$ cat config.mk
export PLATFORM = ihp-sg13g2
export DESIGN_NAME = maze_mem_arbiter_flat
export DESIGN_NICKNAME = d
export VERILOG_FILES = /design/src/rtl/maze_pkg.sv /design/src/rtl/maze_mem_arbiter_if.sv /design/src/rtl/maze_arb_select.sv /design/src/rtl/maze_mem_arbiter.sv /design/src/flat_wrapper.sv
export SDC_FILE = /design/constraint.sdc
export NUM_CORES = 1
export LEC_CHECK = 0
export BUFFER_PORTS_ARGS = -buffer_cell sg13g2_buf_2
export CORE_ASPECT_RATIO = 0.75
export CORE_UTILIZATION = 35
export CTS_CLUSTER_SIZE = 4
export DETAILED_ROUTE_END_ITERATION = 8
export GPL_ROUTABILITY_DRIVEN = 0
export GPL_TIMING_DRIVEN = 0
export PLACE_DENSITY = 0.69
export SYNTH_ARGS = -nofsm -noshare
export SYNTH_HDL_FRONTEND = slang
export SYNTH_SLANG_ARGS = --single-unit
$ cat constraint.sdc
create_clock -name clock -period 1.55 [get_ports clock]
set_input_delay 0.0775 -clock clock [delete_from_list [all_inputs] [get_ports clock]]
set_output_delay 0.0775 -clock clock [all_outputs]
set_load 0.02 [all_outputs]
$ cat src/rtl/maze_pkg.sv
// Shared maze board definitions: cell encodings, coordinate/address widths
// and the memory arbiter's state and owner encodings.
package maze_pkg;

  localparam int COORD_W           = 5;
  localparam int ADDR_W            = 10;
  localparam int CELL_W            = 3;
  localparam int DEFAULT_BOARD_DIM = 24;

  typedef enum logic [CELL_W-1:0] {
    OCCUPIED      = 3'd0,
    AVAILABLE     = 3'd1,
    START         = 3'd2,
    END           = 3'd3,
    YOUR_POSITION = 3'd4
  } cell_e;

  typedef enum logic [1:0] {
    ST_IDLE  = 2'd0,
    ST_ISSUE = 2'd1,
    ST_WAIT  = 2'd2
  } arb_state_e;

  typedef enum logic [1:0] {
    OWN_WR   = 2'd0,
    OWN_CHK  = 2'd1,
    OWN_DRAW = 2'd2
  } owner_e;

  // Board RAM is row-major: row y selects a 32-cell stripe.
  function automatic logic [ADDR_W-1:0] pack_addr(input logic [COORD_W-1:0] y,
                                                  input logic [COORD_W-1:0] x);
    return {y, x};
  endfunction

endpackage

$ cat src/rtl/maze_mem_arbiter_if.sv
// Requester and RAM signals of the maze board arbiter; the arbiter takes the
// slave view, requesters plus the RAM take the master view.
interface maze_mem_arbiter_if;

  logic                          chk_req;
  logic [maze_pkg::COORD_W-1:0]  chk_x;
  logic [maze_pkg::COORD_W-1:0]  chk_y;
  logic                          chk_gnt;
  logic                          chk_valid;
  logic [maze_pkg::CELL_W-1:0]   chk_data;

  logic                          draw_req;
  logic [maze_pkg::COORD_W-1:0]  draw_x;
  logic [maze_pkg::COORD_W-1:0]  draw_y;
  logic                          draw_gnt;
  logic                          draw_valid;
  logic [maze_pkg::CELL_W-1:0]   draw_data;

  logic                          wr_req;
  logic [maze_pkg::COORD_W-1:0]  wr_x;
  logic [maze_pkg::COORD_W-1:0]  wr_y;
  logic [maze_pkg::CELL_W-1:0]   wr_data;
  logic                          wr_gnt;

  logic [maze_pkg::ADDR_W-1:0]   mem_addr;
  logic                          mem_wren;
  logic [maze_pkg::CELL_W-1:0]   mem_wdata;
  logic [maze_pkg::CELL_W-1:0]   mem_rdata;

  modport slave (
    input  chk_req, chk_x, chk_y, draw_req, draw_x, draw_y,
           wr_req, wr_x, wr_y, wr_data, mem_rdata,
    output chk_gnt, chk_valid, chk_data, draw_gnt, draw_valid, draw_data,
           wr_gnt, mem_addr, mem_wren, mem_wdata
  );

  modport master (
    output chk_req, chk_x, chk_y, draw_req, draw_x, draw_y,
           wr_req, wr_x, wr_y, wr_data, mem_rdata,
    input  chk_gnt, chk_valid, chk_data, draw_gnt, draw_valid, draw_data,
           wr_gnt, mem_addr, mem_wren, mem_wdata
  );

endinterface

$ cat src/rtl/maze_arb_select.sv
// Priority pick among the three requesters, with a starvation counter that
// hands the display port top priority after repeated losses.
module maze_arb_select #(
  parameter int STARVE_LIMIT = 4
) (
  input  logic       clock,
  input  logic       resetn,
  input  logic       arb_en,
  input  logic       wr_req,
  input  logic       chk_req,
  input  logic       draw_req,
  output logic [2:0] grant
);

  localparam logic [2:0] LIMIT = 3'(STARVE_LIMIT);

  logic [2:0] starve_cnt;
  logic       starved;

  assign starved = (starve_cnt == LIMIT);

  // grant is one-hot {draw, chk, wr}
  always_comb begin
    grant = 3'b000;
    if (starved) begin
      if (draw_req)     grant = 3'b100;
      else if (chk_req) grant = 3'b010;
      else if (wr_req)  grant = 3'b001;
    end else begin
      if (wr_req)        grant = 3'b001;
      else if (chk_req)  grant = 3'b010;
      else if (draw_req) grant = 3'b100;
    end
  end

  always_ff @(posedge clock or negedge resetn) begin
    if (!resetn) begin
      starve_cnt <= 3'd0;
    end else if (arb_en) begin
      if (grant[2])                 starve_cnt <= 3'd0;
      else if (draw_req && !starved) starve_cnt <= starve_cnt + 3'd1;
    end
  end

endmodule

$ cat src/rtl/maze_mem_arbiter.sv
// Single-port board RAM arbiter for the legality checker, display and marker
// writer; one transaction in flight, reads return data two cycles after grant.
//
//   state    | meaning
//   ST_IDLE  | no transaction; arbitrate on any request
//   ST_ISSUE | grant owner, present address (and write strobe)
//   ST_WAIT  | RAM read latency; data captured on exit
module maze_mem_arbiter
  import maze_pkg::*;
#(
  parameter int STARVE_LIMIT = 4,
  parameter int BOARD_DIM    = DEFAULT_BOARD_DIM
) (
  input  logic              clock,
  input  logic              resetn,
  maze_mem_arbiter_if.slave bus
);

  localparam logic [COORD_W:0] DIM = (COORD_W+1)'(BOARD_DIM);

  arb_state_e          state, state_nxt;
  owner_e              owner, sel_owner;
  logic [2:0]          grant;
  logic                arb_en, op_legal, sel_legal;
  logic [COORD_W-1:0]  sel_x, sel_y;
  logic [ADDR_W-1:0]   addr_q;
  logic [CELL_W-1:0]   wdata_q, rd_cell, chk_data_q, draw_data_q;
  logic                chk_valid_q, draw_valid_q;

  assign arb_en = (state == ST_IDLE) && (bus.wr_req || bus.chk_req || bus.draw_req);

  maze_arb_select #(.STARVE_LIMIT(STARVE_LIMIT)) u_select (
    .clock    (clock),
    .resetn   (resetn),
    .arb_en   (arb_en),
    .wr_req   (bus.wr_req),
    .chk_req  (bus.chk_req),
    .draw_req (bus.draw_req),
    .grant    (grant)
  );

  always_comb begin
    sel_owner = OWN_DRAW;
    sel_x     = bus.draw_x;
    sel_y     = bus.draw_y;
    if (grant[0]) begin
      sel_owner = OWN_WR;
      sel_x     = bus.wr_x;
      sel_y     = bus.wr_y;
    end else if (grant[1]) begin
      sel_owner = OWN_CHK;
      sel_x     = bus.chk_x;
      sel_y     = bus.chk_y;
    end
    sel_legal = ({1'b0, sel_x} < DIM) && ({1'b0, sel_y} < DIM);
  end

  always_comb begin
    state_nxt    = state;
    bus.wr_gnt   = 1'b0;
    bus.chk_gnt  = 1'b0;
    bus.draw_gnt = 1'b0;
    bus.mem_wren = 1'b0;
    case (state)
      ST_IDLE: if (arb_en) state_nxt = ST_ISSUE;
      ST_ISSUE: begin
        bus.wr_gnt   = (owner == OWN_WR);
        bus.chk_gnt  = (owner == OWN_CHK);
        bus.draw_gnt = (owner == OWN_DRAW);
        bus.mem_wren = (owner == OWN_WR) && op_legal;
        state_nxt    = (owner == OWN_WR) ? ST_IDLE : ST_WAIT;
      end
      ST_WAIT: state_nxt = ST_IDLE;
      default: state_nxt = ST_IDLE;
    endcase
  end

  always_ff @(posedge clock or negedge resetn) begin
    if (!resetn) state <= ST_IDLE;
    else         state <= state_nxt;
  end

  // Off-board reads still take the RAM slot but report the cell as blocked.
  assign rd_cell = op_legal ? bus.mem_rdata : OCCUPIED;

  always_ff @(posedge clock or negedge resetn) begin
    if (!resetn) begin
      owner        <= OWN_WR;
      op_legal     <= 1'b0;
      addr_q       <= '0;
      wdata_q      <= '0;
      chk_valid_q  <= 1'b0;
      draw_valid_q <= 1'b0;
      chk_data_q   <= '0;
      draw_data_q  <= '0;
    end else begin
      chk_valid_q  <= 1'b0;
      draw_valid_q <= 1'b0;
      if (arb_en) begin
        owner    <= sel_owner;
        op_legal <= sel_legal;
        addr_q   <= pack_addr(sel_y, sel_x);
        if (grant[0]) wdata_q <= bus.wr_data;
      end
      if (state == ST_WAIT) begin
        if (owner == OWN_CHK) begin
          chk_valid_q <= 1'b1;
          chk_data_q  <= rd_cell;
        end else begin
          draw_valid_q <= 1'b1;
          draw_data_q  <= rd_cell;
        end
      end
    end
  end

  assign bus.mem_addr   = addr_q;
  assign bus.mem_wdata  = wdata_q;
  assign bus.chk_valid  = chk_valid_q;
  assign bus.chk_data   = chk_data_q;
  assign bus.draw_valid = draw_valid_q;
  assign bus.draw_data  = draw_data_q;

endmodule
$ cat src/flat_wrapper.sv
// flat-port wrapper written by rule: the top's interface ports become plain ports
module maze_mem_arbiter_flat import maze_pkg::*;
#(
  parameter int STARVE_LIMIT = 4,
  parameter int BOARD_DIM    = DEFAULT_BOARD_DIM
)
  (clock, resetn, bus_chk_req, bus_chk_x, bus_chk_y, bus_draw_req, bus_draw_x, bus_draw_y, bus_wr_req, bus_wr_x, bus_wr_y, bus_wr_data, bus_mem_rdata, bus_chk_gnt, bus_chk_valid, bus_chk_data, bus_draw_gnt, bus_draw_valid, bus_draw_data, bus_wr_gnt, bus_mem_addr, bus_mem_wren, bus_mem_wdata);
  maze_mem_arbiter_if bus_i ();
  input  logic clock;
  input  logic resetn;
  input wire logic [$bits(bus_i.chk_req)-1:0] bus_chk_req;
  input wire logic [$bits(bus_i.chk_x)-1:0] bus_chk_x;
  input wire logic [$bits(bus_i.chk_y)-1:0] bus_chk_y;
  input wire logic [$bits(bus_i.draw_req)-1:0] bus_draw_req;
  input wire logic [$bits(bus_i.draw_x)-1:0] bus_draw_x;
  input wire logic [$bits(bus_i.draw_y)-1:0] bus_draw_y;
  input wire logic [$bits(bus_i.wr_req)-1:0] bus_wr_req;
  input wire logic [$bits(bus_i.wr_x)-1:0] bus_wr_x;
  input wire logic [$bits(bus_i.wr_y)-1:0] bus_wr_y;
  input wire logic [$bits(bus_i.wr_data)-1:0] bus_wr_data;
  input wire logic [$bits(bus_i.mem_rdata)-1:0] bus_mem_rdata;
  output wire logic [$bits(bus_i.chk_gnt)-1:0] bus_chk_gnt;
  output wire logic [$bits(bus_i.chk_valid)-1:0] bus_chk_valid;
  output wire logic [$bits(bus_i.chk_data)-1:0] bus_chk_data;
  output wire logic [$bits(bus_i.draw_gnt)-1:0] bus_draw_gnt;
  output wire logic [$bits(bus_i.draw_valid)-1:0] bus_draw_valid;
  output wire logic [$bits(bus_i.draw_data)-1:0] bus_draw_data;
  output wire logic [$bits(bus_i.wr_gnt)-1:0] bus_wr_gnt;
  output wire logic [$bits(bus_i.mem_addr)-1:0] bus_mem_addr;
  output wire logic [$bits(bus_i.mem_wren)-1:0] bus_mem_wren;
  output wire logic [$bits(bus_i.mem_wdata)-1:0] bus_mem_wdata;
  assign bus_i.chk_req = bus_chk_req;
  assign bus_i.chk_x = bus_chk_x;
  assign bus_i.chk_y = bus_chk_y;
  assign bus_i.draw_req = bus_draw_req;
  assign bus_i.draw_x = bus_draw_x;
  assign bus_i.draw_y = bus_draw_y;
  assign bus_i.wr_req = bus_wr_req;
  assign bus_i.wr_x = bus_wr_x;
  assign bus_i.wr_y = bus_wr_y;
  assign bus_i.wr_data = bus_wr_data;
  assign bus_i.mem_rdata = bus_mem_rdata;
  assign bus_chk_gnt = bus_i.chk_gnt;
  assign bus_chk_valid = bus_i.chk_valid;
  assign bus_chk_data = bus_i.chk_data;
  assign bus_draw_gnt = bus_i.draw_gnt;
  assign bus_draw_valid = bus_i.draw_valid;
  assign bus_draw_data = bus_i.draw_data;
  assign bus_wr_gnt = bus_i.wr_gnt;
  assign bus_mem_addr = bus_i.mem_addr;
  assign bus_mem_wren = bus_i.mem_wren;
  assign bus_mem_wdata = bus_i.mem_wdata;
  maze_mem_arbiter #(.STARVE_LIMIT(STARVE_LIMIT), .BOARD_DIM(BOARD_DIM)) u_core (.clock(clock), .resetn(resetn), .bus(bus_i));
endmodule
# After elaboration in Yosys (flattened, before gate mapping)

Cells that the tools add are included.
Widths: inputs -> output; s select.

Register bits: 29
Bits of input ports: 41
Output and inout bits: 25

Add/subtract/negate cells: 1
Order comparisons: 2
Equality and inequality tests: 6
Mux-type cells: 27
Bitwise gates (word level): 1
Reduce and logical (&&, ||, !) cells: 14

Operator list:

| cell                | count |
|---|---|
| $mux 3              | 8 |
| $mux 5              | 4 |
| $lt 5x5->1 const B  | 2 |
| $mux 2              | 5 |
| $mux 1              | 9 |
| $reduce_and 2->1    | 4 |
| $eq 2x1->1 const B  | 2 |
| $eq 2x2->1 const B  | 2 |
| $logic_and 1x1->1   | 4 |
| $logic_not 2->1     | 2 |
| $pmux 2 s2          | 1 |
| $add 3x1->3 const B | 1 |
| $eq 3x3->1 const B  | 1 |
| $logic_or 1x1->1    | 2 |
| $ne 2x1->1 const B  | 1 |
| $reduce_bool 2->1   | 1 |
| $logic_not 1->1     | 1 |
| $not 1->1           | 1 |

# Depth between registers and ports, before layout

Depth after elaboration: 8
Gate-level depth with buffers: 8
Gate-level depth less buffers: 5

# By module

Synthesis repeated with hierarchy kept, for this count alone.

Cell total of the unflattened synthesis: 137
Area, all modules: 2694.3 µm²

By module, submodules not included:

| module           | instances | cells each | area an instance (µm²) | seq. area each (µm²) |
|---|---|---|---|---|
| maze_mem_arbiter | 1         | 108        | 2289.7                 | 1273.7 |
| maze_arb_select  | 1         | 29         | 404.6                  | 147.0 |

# Worst setup path after synthesis

No wires, ideal clock.

Path type: register to register
Start point: register u_core.u_select.starve_cnt[1]
End point: register u_core.op_legal
Setup time: 135 ps
Data arrival time: 805 ps
Required time: 1415 ps
Setup slack: 610 ps
Stages on the path, launching flop included: 7
Path buffers: 1
Clock period less this slack: 940 ps
Cell sequence: dfrbpq_1 nor2_2 and2_1 buf_2 o21ai_1 nor4_1 a221oi_1

Word-level cells in the longest chain between the ends: 6
Elaborated cells on any way between the ends: 9
Those cells by class: order compare: 2; eq/ne: 1; mux: 5; reduce/logical: 1

Ends and longest elaborated chain:

| what                   | RTL line                | source |
|---|---|---|
| from (decl)            | maze_arb_select.sv:17   | `logic [2:0] starve_cnt;` |
| from (signal assigned) | maze_arb_select.sv:41   | `else if (draw_req && !starved) starve_cnt <= starve_cnt + 3'd1;` |
| $eq 3x3->1 *           | maze_arb_select.sv:20   | `assign starved = (starve_cnt == LIMIT);` |
| $mux 3 *               | maze_arb_select.sv:25   | `if (starved) begin` |
| $mux 5                 | maze_mem_arbiter.sv:50  | `end else if (grant[1]) begin` |
| $mux 5                 | maze_mem_arbiter.sv:46  | `if (grant[0]) begin` |
| $lt 5x5->1             | maze_mem_arbiter.sv:55  | `sel_legal = ({1'b0, sel_x} < DIM) && ({1'b0, sel_y} < DIM);` |
| $logic_and 1x1->1 *    | maze_mem_arbiter.sv:55  |  |
| to (signal assigned)   | maze_mem_arbiter.sv:101 | `op_legal <= sel_legal;` |
| to (decl)              | maze_mem_arbiter.sv:24  | `logic arb_en, op_legal, sel_legal;` |

Mark *: on every way between the ends. The rest lies on a longest branch, timed or not.
A chain may end at the register's enable or synchronous reset.

# Final worst setup path

Start point: register u_core.u_select.starve_cnt[0]
End point: register u_core.addr_q[6] (netlist: u_core.bus.mem_addr[6])

Word-level cells in the longest chain between the ends: 4

Ends and longest elaborated chain:

| what                 | RTL line                | source |
|---|---|---|
| $eq 3x3->1 *         | maze_arb_select.sv:20   |  |
| $mux 3 *             | maze_arb_select.sv:25   |  |
| $mux 5               | maze_mem_arbiter.sv:50  |  |
| $mux 5 *             | maze_mem_arbiter.sv:46  |  |
| to (signal assigned) | maze_mem_arbiter.sv:102 | `addr_q <= pack_addr(sel_y, sel_x);` |
| to (decl)            | maze_mem_arbiter.sv:26  | `logic [ADDR_W-1:0] addr_q;` |

Marks and branches as above.

==> flow_metrics.env <==
export IMPL_grt_pass1_wl_um=12280
export IMPL_critPathSlowestCell="dfrbpq_1"
export IMPL_layout_drive_gt1_share_pct=28.33
export IMPL_pin_count_of_the_biggest_net_entering_global_routing=9
export IMPL_clock_sink_count=29
export IMPL_post_cts_resized=0
export IMPL_yosysWarningCount=1
export IMPL_finalHoldViolCount=0
export IMPL_crit_path_max_incr_delay_ns=0.24
export IMPL_floorplan_initialDensity_pct=36.72
export IMPL_timing_critical_path_cells="nor2_2 > and2_1 > buf_2 > buf_1 > buf_2 > buf_1 > a21oi_1 > o21ai_1 > o21ai_1"
export IMPL_timing_max_slew_rel_slack_pct=89.26
export IMPL_synth_largest_area_cell="dfrbpq_1"
export IMPL_dp_final_hpwl_um=6409
export IMPL_cp_required_ns=1.66
export IMPL_crit_path_max_fanout=8
export IMPL_path_class="reg -> reg"
export IMPL_grt_pass1_vias=1855
export IMPL_globalRoute_totalOverflow=0
export IMPL_clock_path_buffers=2
export IMPL_synth_seq_area_share_pct=44.34
export IMPL_detailedRoute_firstIterationViolations=112
export IMPL_die_area_mm2=0.01715
export IMPL_outcome="completed"
export IMPL_wl_per_cell_um=26.63
export IMPL_drtPass1Iterations=4
export IMPL_antenna_found_initial=0
export IMPL_timing_hold_ws_ns=0.04724
export IMPL_std_cell_rows=21
export IMPL_finalClockSkew_ns=0.007306
export IMPL_io_pins=66
export IMPL_areaGrowthSynthToFinish_pct=26.27
export IMPL_min_period_ns=1.353
export IMPL_setup_tns_ns=0
export IMPL_port_buffer_count=63
export IMPL_cts_clk_slew_worst_paths_ns=0.04
export IMPL_report_final_setup_viol=0
export IMPL_drc=0
export IMPL_fmax_ghz=0.7393
export IMPL_quantity_of_hold_fixing_buffers_added_after_cts=0
export IMPL_layout_common_cells="buf_2 (66), o21ai_1 (33), dfrbpq_1 (29)"
export IMPL_via_count=1700
export IMPL_synth_top_cell_area_share_pct=44.34
export IMPL_chipHeight_um=117.9
export IMPL_clock_latency_ns=0.22
export IMPL_mostFrequentLayoutCell="buf_2"
export IMPL_worst_setup_path_end_kind="flip-flop"
export IMPL_track_usage_pct=6.573
export IMPL_vdd_drop_max_uv=8754
export IMPL_post_cts_repair_setup_buffers=0
export IMPL_ys_ff_latch=29
export IMPL_hold_class="in -> reg"
export IMPL_htreeDepth=3
export IMPL_synthTopCellsByArea="dfrbpq_1 (44%), o21ai_1 (9.3%), a21oi_1 (5.7%), mux2_1 (5.7%), nand2_1 (5.7%)"
export IMPL_tritoncts="built"
export IMPL_num_nets_final=340
export IMPL_syn_inst=208
export IMPL_max_cap_violations=0
export IMPL_floorplan_core_area_mm2=0.008725
export IMPL_wl_um=7989
export IMPL_worst_pin_slew_ns=0.2694
export IMPL_final_period_utilization_pct=87.27
export IMPL_pwr_density_cell_mw_per_mm2=812.5
export IMPL_synthesis_area_per_instance_um2=15.40
export IMPL_critPathArrivalTime_ns=1.46
export IMPL_antenna_cells=0
export IMPL_final_max_slew_viol_count=0
export IMPL_synthesized_nets=249
export IMPL_die_width_um=145.5
export IMPL_cts_root_buffer="buf_4"
export IMPL_synth_cell_area_mm2=0.003204
export IMPL_rsz0062_at_grt="false"
export IMPL_tapCellCount=0
export IMPL_critical_path_startpoint_type="flip-flop"
export IMPL_drv_fanout=0
export IMPL_netlist_cell_type_count=26
export IMPL_cts_made_buffers=9
export IMPL_routed_via_density=5.667
export IMPL_leakagePower_nw=312.0
export IMPL_drt_antenna_violating_nets=0
## flip-flops by register name, indices dropped and copies added (netlist names)
name,flops
u_core.bus.draw_data,3
u_core.bus.draw_valid,1
u_core.u_select.starve_cnt,3
u_core.bus.chk_data,3
u_core.state,2
u_core.bus.mem_wdata,3
u_core.bus.mem_addr,10
u_core.owner,2
u_core.op_legal,1
u_core.bus.chk_valid,1
## layer usage
metal / vias up / wire (µm) / part of all wire [%] / GRT usage, %
Metal1: 927 / - / - / -
Metal2: 753 / 3920 / 49 / 15.03
Metal5: - / 0 / 0 / 0
Metal4: 0 / 59 / 0.74 / 0
Metal3: 20 / 4009 / 50 / 11.66
## cell usage after synthesis
cell type	instances
mux2_1	10
nand3b_1	12
buf_8	2
nand4_1	2
nor2b_1	1
and2_1	8
or2_1	9
inv_1	4
a21o_1	4
o21ai_1	33
buf_2	3
nor2_1	5
buf_4	4
xnor2_1	1
nor4_1	2
buf_1	3
nor3_1	3
nand2_1	25
nand2b_1	19
a221oi_1	2
nand2b_2	1
dfrbpq_1	29
a21oi_1	20
nand3_1	3
nor2_2	2
nand2_2	1
## final cells by class
class	instances	area [µm²]
Buffer	12	154.2
Clock buffer	9	130.6
Clock inverter	3	16.33
Fill cell	546	4679
Inverter	4	21.77
Multi-Input combinational cell	163	1608
Sequential cell	29	1421
Timing Repair Buffer	80	694.9
## worst paths after layout
kind	startpoint	to	slack, ns	depth (start not counted)
max	u_core.u_select.starve_cnt[0]	u_core.bus.mem_addr[6]	0.20	9
min	bus_wr_data[0]	u_core.bus.mem_wdata[0]	0.05	2
max reg2reg	u_core.u_select.starve_cnt[0]	u_core.bus.mem_addr[6]	0.20	9
min reg2reg	u_core.bus.mem_addr[7]	u_core.bus.mem_addr[7]	0.28	2
max in group asynchronous	resetn	u_core.state[1]	0.90	4
min in group asynchronous	resetn	u_core.u_select.starve_cnt[2]	0.15	2
## stage by stage
stage               instance area, µm²  std cells  setup slack, ns  utilization, %  total power (W)
finish                            4046        300           0.1973           46.37         0.003288
global route                      4046        300          0.09716           46.37         0.003493
CTS                               4046        300           0.2303           46.37         0.003316
detailed placement                3899        288           0.2454           44.69         0.002894
global placement                  3776        271           0.4859           43.27         0.002830
floorplan                         3204        208           0.6099               -         0.002405
## cell families after synthesis
family	synth area share, %
AND/OR/NAND/NOR	26.56
flip-flops	44.34
XOR/XNOR	0.4530
AO/OA/AOI/OAI	17.50
multiplexers	5.663
buffers and inverters	5.493
## power breakdown
part | internal [W] | switching [W]
registers | 0.00149 | 0.000137
clock network | 0.000218 | 0.000196
logic | 0.000540 | 0.000703
## critical path, delay by kind of cell, from the launching register on
kind	cells	cell delay [ns]
DFF	1	0.24
AOI/OAI and AO/OA	3	0.25
buffers and inverters	4	0.55
and+or+nand+nor	2	0.19
No activity file was read; power rests on OpenSTA's default activity.
